--- config.mk ---
export PLATFORM = asap7
export DESIGN_NAME = usb_rx_data_buffer
export DESIGN_NICKNAME = d
export VERILOG_FILES = /design/src/rtl/usb_buf_pkg.sv /design/src/rtl/usb_buf_ram.sv /design/src/rtl/usb_rx_data_buffer.sv
export SDC_FILE = /design/constraint.sdc
export NUM_CORES = 1
export LEC_CHECK = 0
export BUFFER_PORTS_ARGS = -buffer_cell BUFx2_ASAP7_75t_R
export CORE_MARGIN = 3
export CORE_UTILIZATION = 38
export CORNER = TC
export DETAILED_ROUTE_END_ITERATION = 12
export MAX_ROUTING_LAYER = M5
export PLACE_DENSITY = 0.65
export RECOVER_POWER = 100
export SLEW_MARGIN = 30
export SYNTH_ARGS = -nofsm -noshare
export SYNTH_HDL_FRONTEND = slang
export SYNTH_SLANG_ARGS = --single-unit
--- constraint.sdc ---
# times in ps, capacitances in fF
create_clock -name clk -period 510 [get_ports clk]
set_input_delay 51 -clock clk [delete_from_list [all_inputs] [get_ports clk]]
set_output_delay 51 -clock clk [all_outputs]
set_load 1 [all_outputs]
--- src/rtl/usb_buf_pkg.sv ---
// Shared types and defaults for the USB receive data buffer.
package usb_buf_pkg;
    localparam int DEPTH_DEFAULT = 64;

    typedef logic [7:0] byte_t;
    typedef logic [6:0] occ_t;
endpackage

--- src/rtl/usb_buf_ram.sv ---
// DEPTH x 8 register array: synchronous write, combinational read.
module usb_buf_ram
    import usb_buf_pkg::*;
#(
    parameter int DEPTH  = DEPTH_DEFAULT,
    parameter int ADDR_W = $clog2(DEPTH)
) (
    input  logic              clk,
    input  logic              we,
    input  logic [ADDR_W-1:0] waddr,
    input  byte_t             wdata,
    input  logic [ADDR_W-1:0] raddr,
    output byte_t             rdata
);

    byte_t mem [DEPTH];

    // Contents are deliberately not reset; the occupancy counter decides validity.
    always_ff @(posedge clk) begin
        if (we) begin
            mem[waddr] <= wdata;
        end
    end

    assign rdata = mem[raddr];

endmodule

--- src/rtl/usb_rx_data_buffer.sv ---
// Byte FIFO between the USB receiver and the AHB slave, with registered read data.
// Define USB_RX_BUF_ERR_EN to add sticky rx_overflow / rx_underflow outputs.
module usb_rx_data_buffer
    import usb_buf_pkg::*;
#(
    parameter int DEPTH = DEPTH_DEFAULT
) (
    input  logic       clk,
    input  logic       n_rst,
    input  logic       store_rx_packet_data,
    input  logic [7:0] rx_packet_data,
    input  logic       flush,
    input  logic       get_rx_data,
    output logic [7:0] rx_data,
`ifdef USB_RX_BUF_ERR_EN
    output logic       rx_overflow,
    output logic       rx_underflow,
`endif
    output logic [6:0] buffer_occupancy
);

    localparam int   ADDR_W    = $clog2(DEPTH);
    localparam occ_t DEPTH_OCC = occ_t'(DEPTH);

    logic [ADDR_W-1:0] wptr_reg;
    logic [ADDR_W-1:0] rptr_reg;
    occ_t              occ_reg;
    byte_t             rx_data_reg;
    byte_t             ram_rdata;
    logic              wr_ok;
    logic              rd_ok;

    // Acceptance uses pre-edge occupancy, so an empty buffer never falls through.
    assign wr_ok = store_rx_packet_data && (occ_reg < DEPTH_OCC);
    assign rd_ok = get_rx_data && (occ_reg != '0);

    usb_buf_ram #(
        .DEPTH  (DEPTH),
        .ADDR_W (ADDR_W)
    ) u_ram (
        .clk   (clk),
        .we    (wr_ok && !flush),
        .waddr (wptr_reg),
        .wdata (rx_packet_data),
        .raddr (rptr_reg),
        .rdata (ram_rdata)
    );

    always_ff @(posedge clk or negedge n_rst) begin
        if (!n_rst) begin
            wptr_reg    <= '0;
            rptr_reg    <= '0;
            occ_reg     <= '0;
            rx_data_reg <= 8'h00;
        end else if (flush) begin
            // rx_data keeps the last byte read across a flush.
            wptr_reg <= '0;
            rptr_reg <= '0;
            occ_reg  <= '0;
        end else begin
            if (wr_ok) begin
                wptr_reg <= wptr_reg + 1'b1;
            end
            if (rd_ok) begin
                rptr_reg    <= rptr_reg + 1'b1;
                rx_data_reg <= ram_rdata;
            end
            case ({wr_ok, rd_ok})
                2'b10:   occ_reg <= occ_reg + 1'b1;
                2'b01:   occ_reg <= occ_reg - 1'b1;
                default: occ_reg <= occ_reg;
            endcase
        end
    end

    assign rx_data          = rx_data_reg;
    assign buffer_occupancy = occ_reg;

`ifdef USB_RX_BUF_ERR_EN
    logic overflow_reg;
    logic underflow_reg;

    always_ff @(posedge clk or negedge n_rst) begin
        if (!n_rst) begin
            overflow_reg  <= 1'b0;
            underflow_reg <= 1'b0;
        end else if (flush) begin
            overflow_reg  <= 1'b0;
            underflow_reg <= 1'b0;
        end else begin
            if (store_rx_packet_data && (occ_reg == DEPTH_OCC)) begin
                overflow_reg <= 1'b1;
            end
            if (get_rx_data && (occ_reg == '0)) begin
                underflow_reg <= 1'b1;
            end
        end
    end

    assign rx_overflow  = overflow_reg;
    assign rx_underflow = underflow_reg;
`endif

endmodule
==> results of run 1 <==
layout make-up:
class | instances | area share [%]
multi-input combinational | 1890 | 47.0
sequential | 539 | 42.2
clock buffer | 44 | 3.48
inverter | 208 | 2.44
tap | 283 | 2.18
timing repair buffer | 77 | 2.11
tie | 27 | 0.313
clock inverter | 9 | 0.201
cell usage in the layout, fill, tap and decap left out, types with 3 or more instances in the layout:
master,count
AOI21x1,5
AO22x1,5
AO21x1,465
BUFx2,38
INVx3,7
DFFHQNx1,512
NAND2x1,406
INVx1,204
BUFx3,22
BUFx8,3
AND2x2,55
BUFx6f,13
OR2x2,13
BUFx24,8
AO221x1,3
TIEHIx1,27
DFFASRHQNx1,27
OR4x1,42
BUFx16f,26
AO33x2,34
OA22x2,3
AND3x1,59
OR3x1,23
BUFx10,7
OR5x1,9
AND4x1,9
OA21x2,104
OA211x2,180
NOR2x1,438
XNOR2x2,10
AO32x1,9
OAI21x1,10
worst max-delay path by stage:
stage                          end  slack (ps)  depth (start not counted)
2_1_floorplan  buffer_occupancy[6]         134                         11
3_3_place_gp            rx_data[4]          86                          7
3_5_place_dp            rx_data[4]          85                          7
4_1_cts                 rx_data[4]          78                          7
5_1_grt                 rx_data[6]          25                          7
6_report                rx_data[5]          22                          7
stage by stage:
step                      worst slack [ps]  cells  hold WS [ps]  total power, mW
after floorplan                        134   2902          29.8             1.95
after global placement                86.2   3012          64.9             2.04
after detailed placement              85.4   3012          65.0             2.04
after CTS                             78.3   3072          2.24             3.02
after global routing                  25.0   3077          3.88             3.09
final                                 22.4   3077          9.18             3.02
routing by layer:
metal / global-route usage (%) / wire [um] / vias to the layer above
M7: - / 0 / -
M6: - / 0 / 0
M5: 0.716 / 113 / 0
M4: 1.44 / 750 / 75
M3: 13.5 / 3790 / 1219
M2: 17.9 / 3570 / 13600
M1: - / - / 9320
power by group:
part           switching (mW)  leakage, nW  internal, mW
Clock                   0.451         21.6         0.560
Combinational           0.352          226         0.277
Sequential             0.0480          113          1.33
Total                   0.851          361          2.17
worst max-delay path, stage by stage, from the launching register on:
cell and delay, ps:
DFFASRHQNx1 94, BUFx24 52, BUFx24 51, OA211x2 67, OR4x1 48, AO21x1 33, AO32x1 35, OA22x2 27
kinds of logic (layout without fill, tap and decap cells):
family,Yosys count,count (layout),share of synthesized area (%)
and+or+nand+nor,1058,1058,25.7
AOI/OAI and AO/OA,821,821,22.5
DFF,539,539,43.7
buffers and inverters,446,338,7.55
xor gates and xnor gates,10,10,0.439
adders and majority gates,1,1,0.0559
other,1,27,0.0120
==> metrics.txt, run 1 <==
startpoint type of the worst setup path=flip-flop; post-CTS repair timing setup buffer count=0; Setup Viol. Count Final=0; startpoint-to-endpoint class of the critical path=reg -> reg; max-cap violation count=0; share of the synthesized area in the top cell type=between 40% and 50%; number of H-tree branching levels=1; Worst Hold Class=in -> reg; total of hold buffers inserted after clock tree synthesis=7; launch point of the worst reg-to-reg path=rptr_reg[0]; residual overflow from global routing=0; origin of the worst setup path=rptr_reg[0]; via count of the first global-routing pass=between 20000 and 25000; Util after Layout=about two fifths; leakage power figure=between 300 and 400 nW; max-slew violation count=0; cell area reported after detailed placement=362 um^2; Pwr Density=around 8000 mW/mm^2; number of stages on the worst hold path=4; Max Fclk=2050 MHz; Reg2Reg Depth=7; r2r endpoint=rx_data[5]; fill count=between 4000 and 5000; beginning of the worst hold path=flush; mean instance size in the synthesized netlist=0.127 um^2; total number of yosys warnings=1; Area Growth Syn to Fin=3.51%; RSZ-0062 raised after global routing=false; Routed WL per cell=roughly 2.7 um; die height=around 37 um; highest net fanout along the worst path=107; area used by multi-input combinational logic=about 180 um^2; number of I/O pins=28; Starting Density=38.7%; Sequential cell area=between 150 and 200 um^2; total CTS buffers=29; fin area=approximately 380 um^2; starting DRC count in detailed routing=approximately 530; measured slew at the worst slew-check pin=around 210 ps; wire length of the first global-routing pass=12200 um; number of flip-flops in the largest register=between 500 and 600; count of unresolved DRC violations after routing=0; post-synthesis instance area=between 300 and 400 um^2; top cells by area, synth=DFFHQNx1 41%, AO21x1 11%, NOR2x1 10%; number of rows in the core area=about 110; crit path time final=around 490 ps; clock net sink count=approximately 540; Most used DFF post-synth=DFFHQNx1; clock tree from TritonCTS=done; synthesis-stage register bit count=about 540; data required time of the critical path=roughly 600 ps; CP Capture Type=flip-flop; share of flip-flops with an asynchronous set or reset=roughly 5.0%; Clk Latency, worst-skew pair=about 110 ps; most used standard cells in the synthesized netlist=512 x DFFHQNx1, 465 x AO21x1, 438 x NOR2x1, 406 x NAND2x1, 203 x INVx1; number of antenna diodes=0; root buffer cell=BUFx8; count of mapped cells out of synthesis=between 2000 and 3000; VDD IR-drop max=between 4 and 5 mV; HPWL after DPL=around 5400 um; crit share post-route=95.6%; total via count after detailed routing=about 24000; maximum number of pins on one net before global-route repair=191; share of post-route cells with drive strength above 1=around 19%; area of the die=0.00137 mm^2; CTS max path bufs=3; core region area=944 um^2; proportion of synthesized chip area in sequential cells=a little over two fifths; number of hold-slack violations in the final timing report=0; Netlist cell types=36; Max Clock Skew=roughly 14 ps; end of the worst hold path=buffer_occupancy[5]; dominant cell by count in the synthesized netlist=DFFHQNx1; worst reg-to-reg setup slack=approximately 22 ps; clock-pin transition on the worst setup and hold timing paths=about 18 ps; count of instances resized after the clock tree is built=0; aggregate routed wire length=8230 um; arrival time at the worst endpoint=just under 600 ps; number of optimization iterations in the first detailed-route pass=4; Final GP Congestion=approximately 0.65; accumulated negative setup slack=0 ps; vias per std cell=between 7 and 8; global routing usage summed across all routing layers=9.04%; count of port buffers added during placement=27; relative slew slack=35.0%; Net count, final=2786; Die X=about 37 um; result of the run=completed; Final ANT Viol Nets=0; biggest area consumer among synthesized cells=DFFHQNx1
Note: power is estimated with default switching activity, not from simulation.
==> inputs of run 2 (changes only) <==
Settings changed: SYNTH_HIERARCHICAL set to 1, SYNTH_MINIMUM_KEEP_SIZE set to 0.
==> metrics.txt, run 2 <==
number of flip-flops in the largest register=between 500 and 600; WHS=between 5 and 6 ps; global routing usage summed across all routing layers=~9%; mean instance size in the synthesized netlist=between 0.1 and 0.15 um^2; share of flip-flops with an asynchronous set or reset=about 5.0%; HPWL after DPL=5470 um; Final ANT Viol Nets=0; worst setup margin=about 31 ps; clock tree from TritonCTS=done; number of optimization iterations in the first detailed-route pass=6; startpoint-to-endpoint class of the critical path=reg -> reg; result of the run=completed; biggest area consumer among synthesized cells=DFFHQNx1; Max Clock Skew=12.2 ps; total CTS buffers=29; fill count=4546; measured slew at the worst slew-check pin=263 ps; share of post-route cells with drive strength above 1=between 20% and 30%; leakage power figure=around 370 nW; Clk Latency, worst-skew pair=~100 ps; VDD IR-drop max=3.98 mV; max-slew violation count=0; proportion of synthesized chip area in sequential cells=43.3%; residual overflow from global routing=0; clock-pin transition on the worst setup and hold timing paths=20 ps; final instance count without filler cells=roughly 3100; Routed M4 length=813 um; Worst Hold Class=in -> reg; Final GP Congestion=roughly 0.62; root buffer cell=BUFx8; Util after Layout=between 30 and 40%; wire length of the first global-routing pass=12600 um; number of I/O pins=28; via count of the first global-routing pass=between 20000 and 25000; vias per std cell=roughly 8; Setup Viol. Count Final=0; Area Growth Syn to Fin=3.17%; Routed WL per cell=2.76 um; total number of yosys warnings=33; number of rows in the core area=114; number of antenna diodes=0; CTS max path bufs=3; total via count after detailed routing=25300; Net count, final=2841; crit share post-route=between 90% and 100%; Netlist cell types=42; Starting Density=about two fifths; accumulated negative setup slack=0 ps; aggregate routed wire length=~8700 um; RSZ-0062 raised after global routing=false; top cells by area, synth=DFFHQNx1 41%, AO21x1 10%, NAND2x1 9.8%; synthesis-stage register bit count=539; wire length on M2=between 3000 and 4000 um; clock net sink count=approximately 540; number of placed instances with taps included=roughly 3100; Most used DFF post-synth=DFFHQNx1; data required time of the critical path=607 ps; Die X=approximately 37 um; count of mapped cells out of synthesis=2922; starting DRC count in detailed routing=~650; number of H-tree branching levels=1; Pwr Density=8080 mW/mm^2; crit path time final=approximately 480 ps; arrival time at the worst endpoint=slightly below 600 ps; number of hold-slack violations in the final timing report=0; dominant cell by count in the synthesized netlist=DFFHQNx1; Sequential cell area=approximately 160 um^2; startpoint type of the worst setup path=flip-flop; area used by multi-input combinational logic=~180 um^2; M3 wire length=roughly 4000 um; count of port buffers added during placement=27; share of the synthesized area in the top cell type=roughly two fifths; most used standard cells in the synthesized netlist=512 x DFFHQNx1, 424 x AO21x1, 412 x NAND2x1, 278 x INVx1, 244 x OA211x2; core region area=approximately 960 um^2; maximum number of pins on one net before global-route repair=about 100; post-synthesis instance area=between 300 and 400 um^2; top library cells by usage in the layout, fill and taps aside=512 x DFFHQNx1, 426 x AO21x1, 412 x NAND2x1; count of unresolved DRC violations after routing=0; setup slack at placement=~74 ps; max-cap violation count=0; highest net fanout along the worst path=between 90 and 100; most frequent standard cell in the layout excluding fill and tap cells=DFFHQNx1; Max Fclk=between 2000 and 2500 MHz; relative slew slack=between 10% and 20%; die height=approximately 37 um; area of the die=0.00138 mm^2; CP Capture Type=flip-flop
-- run 2: changes by cell type after synthesis, sizes merged, moves of 6 or more --
cell and delta:
NAND2 +6, AO21 -39, AO32 -7, OR5 +36, AO33 -24, OA211 +64, INV +74, OA21 +51
NOR2 -201, AND3 +113, BUF +9, OR2 -7, OR4 -27
-- run 2: logic make-up (layout without fill, tap and decap cells) --
logic type      Yosys count  count (layout)  share of synthesized area, %
simple gates            979             979                          23.9
buf+inv                 529             430                          8.61
xor+xnor                  7               7                         0.305
flops                   539             539                          43.3
other cells               1              27                        0.0119
compound gates          866             866                          23.8
fa+ha+maj                 1               1                        0.0554
-- run 2: repair_timing --
action / in CTS / in global routing
endpoints found under the hold margin: 31 / 6
hold buffers: 6 / 1
setup buffers: 0 / 0
gates resized for setup: 0 / 0
-- run 2: stage by stage --
step,instance area (um^2),power (mW)
2_1_floorplan,369,2.09
3_3_place_gp,367,2.18
6_report,380,3.07
3_5_place_dp,367,2.18
4_1_cts,380,3.07
5_1_grt,380,3.14
-- run 2: where the power goes --
part / internal, mW / leakage, nW / switching [mW]
Sequential: 1.35 / 114 / 0.0497
Combinational: 0.333 / 235 / 0.419
Clock: 0.479 / 18.5 / 0.443
-- run 2: final timing paths --
check | slack, ps | end | cells after the start | startpoint
min | 5 | u_ram/mem[34][4] | 3 | rx_packet_data[4]
min reg2reg | 56 | u_ram/mem[32][1] | 1 | u_ram/mem[32][1]
max reg2reg | 31 | rx_data[4] | 9 | rptr_reg[0]
max in group asynchronous | 450 | rptr_reg[3] | 4 | n_rst
min in group asynchronous | 11 | buffer_occupancy[2] | 4 | n_rst
max | 31 | rx_data[4] | 9 | rptr_reg[0]
-- run 2: per-layer routing --
layer	GRT usage [%]	share of wire, %	up-vias
M7	-	0	-
M6	-	0	0
M1	-	-	9585
M3	13.7	46	1405
M2	18.3	43	14200
M5	0.750	1.5	0
M4	1.50	9.4	84
-- run 2: final cells by class --
class,count,area share (%)
multi-input combinational,1853,46.6
sequential,539,42.0
inverter,282,3.29
clock buffer,45,3.04
timing repair buffer,95,2.46
tap,286,2.19
tie,27,0.311
clock inverter,8,0.169
-- run 2: worst max-delay path: stages, from the launching register on --
cell	delay (ps)
DFFASRHQNx1	87
INVx4	28
BUFx10	39
BUFx6f	58
NAND2x1	12
OA211x2	39
OR5x1	45
AO33x2	46
AO31x2	22
OA21x2	23
==> inputs of run 3 (changes only) <==
Settings changed: CTS_BUF_LIST set to BUFx4_ASAP7_75t_R.
==> metrics.txt, run 3 (same netlist as run 2, synthesis figures left out) <==
fill count=around 4600; highest net fanout along the worst path=a little under 100; most frequent standard cell in the layout excluding fill and tap cells=DFFHQNx1; launch point of the worst reg-to-reg path=rptr_reg[0]; Net count, final=a little under 3000; Final GP Congestion=0.624; clock net sink count=around 540; arrival time at the worst endpoint=between 500 and 600 ps; clock-pin transition on the worst setup and hold timing paths=around 18 ps; aggregate routed wire length=8760 um; Setup Viol. Count Final=0; vias per std cell=7.92; fin area=about 380 um^2; result of the run=completed; Worst Hold Class=in -> reg; WHS=approximately 11 ps; Pwr Density=just over 8000 mW/mm^2; worst setup margin=22.4 ps; relative slew slack=22.3%; die height=roughly 37 um; clock tree from TritonCTS=done; count of unresolved DRC violations after routing=0; accumulated negative setup slack=0 ps; leakage power figure=~370 nW; global routing usage summed across all routing layers=9.43%; switch share=29.8%; root buffer cell=BUFx4; Reg2Reg Depth=9; Clk Latency, worst-skew pair=approximately 110 ps; top library cells by usage in the layout, fill and taps aside=512 x DFFHQNx1, 426 x AO21x1, 412 x NAND2x1; number of hold-slack violations in the final timing report=0; number of antenna diodes=0; core region area=~960 um^2; HPWL after DPL=around 5500 um; Die X=37.1 um; Routed WL per cell=~2.7 um; maximum number of pins on one net before global-route repair=approximately 100; area used by multi-input combinational logic=177 um^2; part of the total power dissipated in sequential elements=between 40 and 50%; total CTS buffers=between 90 and 100; number of I/O pins=28; origin of the worst setup path=rptr_reg[0]; worst reg-to-reg setup slack=between 20 and 25 ps; Cell Int Power=2.18 mW; RSZ-0062 raised after global routing=false; startpoint-to-endpoint class of the critical path=reg -> reg; Sequential cell area=~160 um^2; net switching component of the power=927 uW; Max Fclk=2050 MHz; cell area reported after detailed placement=approximately 370 um^2; residual overflow from global routing=0; share of post-route cells with drive strength above 1=25.5%; count of instances resized after the clock tree is built=0; max-cap violation count=0; starting DRC count in detailed routing=around 630; crit path time final=a little under 500 ps; CP Capture Type=flip-flop; endpoint of the worst setup timing path=rx_data[5]; Area Growth Syn to Fin=4.24%; Util after Layout=about two fifths; CTS max path bufs=3; post-CTS repair timing setup buffer count=0; data required time of the critical path=between 600 and 700 ps; wire length of the first global-routing pass=12800 um; Starting Density=between 30 and 40%; area of the die=approximately 0.0014 mm^2; startpoint type of the worst setup path=flip-flop; combinational fraction of design power=approximately 24%; total via count after detailed routing=25700; number of flip-flops in the largest register=512; r2r endpoint=rx_data[5]; number of rows in the core area=around 110; count of port buffers added during placement=27; max-slew violation count=0; crit share post-route=~96%; clock share of power=between 30 and 40%; via count of the first global-routing pass=21600; VDD IR-drop max=~2.8 mV; number of optimization iterations in the first detailed-route pass=4; number of H-tree branching levels=3; Final ANT Viol Nets=0; Max Clock Skew=between 9 and 10 ps; setup slack at placement=between 70 and 80 ps; measured slew at the worst slew-check pin=between 200 and 250 ps
[run 3: changes by cell type in the layout (fill, tap and decap cells not counted), moves of 3 or more]
cell / before / now
BUFx4: 0 / 143
BUFx16f: 28 / 2
INVx2: 1 / 12
BUFx10: 9 / 4
BUFx4f: 3 / 0
BUFx8: 3 / 0
[run 3: worst max-delay path: stages (launching register included)]
cell and delay [ps]:
DFFASRHQNx1 87, INVx4 28, BUFx10 39, BUFx6f 59, NAND2x1 15, OA211x2 39, OR5x1 48, AO33x2 45
AO31x2 21, OA21x2 23
[run 3: per-stage QoR]
stage	std cells	power, mW
detailed placement	3071	2.18
CTS	3240	3.11
global placement	3071	2.18
global route	3248	3.19
floorplan	2948	2.09
finish	3248	3.11
[run 3: what timing repair did]
item	CTS	global route
endpoints found under the setup margin	0	0
hold buffers	11	4
endpoints found under the hold margin	32	18
[run 3: how the worst min path moves through the flow]
stage | slack (ps) | cells after the start | endpoint | start
after global routing | 0.8 | 2 | u_ram/mem[52][3] | rx_packet_data[3]
after floorplan | 30 | 0 | buffer_occupancy[0] | n_rst
after global placement | 55 | 1 | u_ram/mem[32][1] | u_ram/mem[32][1]
after CTS | 0.6 | 5 | buffer_occupancy[6] | store_rx_packet_data
final | 11 | 3 | u_ram/mem[39][5] | rx_packet_data[5]
after detailed placement | 56 | 1 | u_ram/mem[32][1] | u_ram/mem[32][1]
[run 3: cell type report]
cell class / instances / share of cell area, %
clock buffers: 143 / 3.80
multi-input cells: 1853 / 46.1
inverters: 282 / 3.25
repair buffers: 103 / 2.58
well taps: 286 / 2.17
clock inverters: 15 / 0.243
flip-flops and latches: 539 / 41.6
tie cells: 27 / 0.308
[run 3: power groups by stage]
| stage | combinational [mW] | clock (mW) | sequential (mW) |
|---|---|---|---|
| final | 0.754 | 0.960 | 1.40 |
| after floorplan | 0.666 | 0 | 1.43 |
| after CTS | 0.750 | 0.968 | 1.40 |
| after global placement | 0.744 | 0 | 1.44 |
| after global routing | 0.783 | 1.01 | 1.40 |
| after detailed placement | 0.745 | 0 | 1.44 |
[run 3: per-layer routing]
layer	up-vias	global-route usage [%]	wire, um
M7	-	-	0
M6	0	-	0
M5	0	1.21	171
M4	177	2.10	942
M3	1574	13.7	3980
M2	14200	18.3	3670
M1	9772	-	-
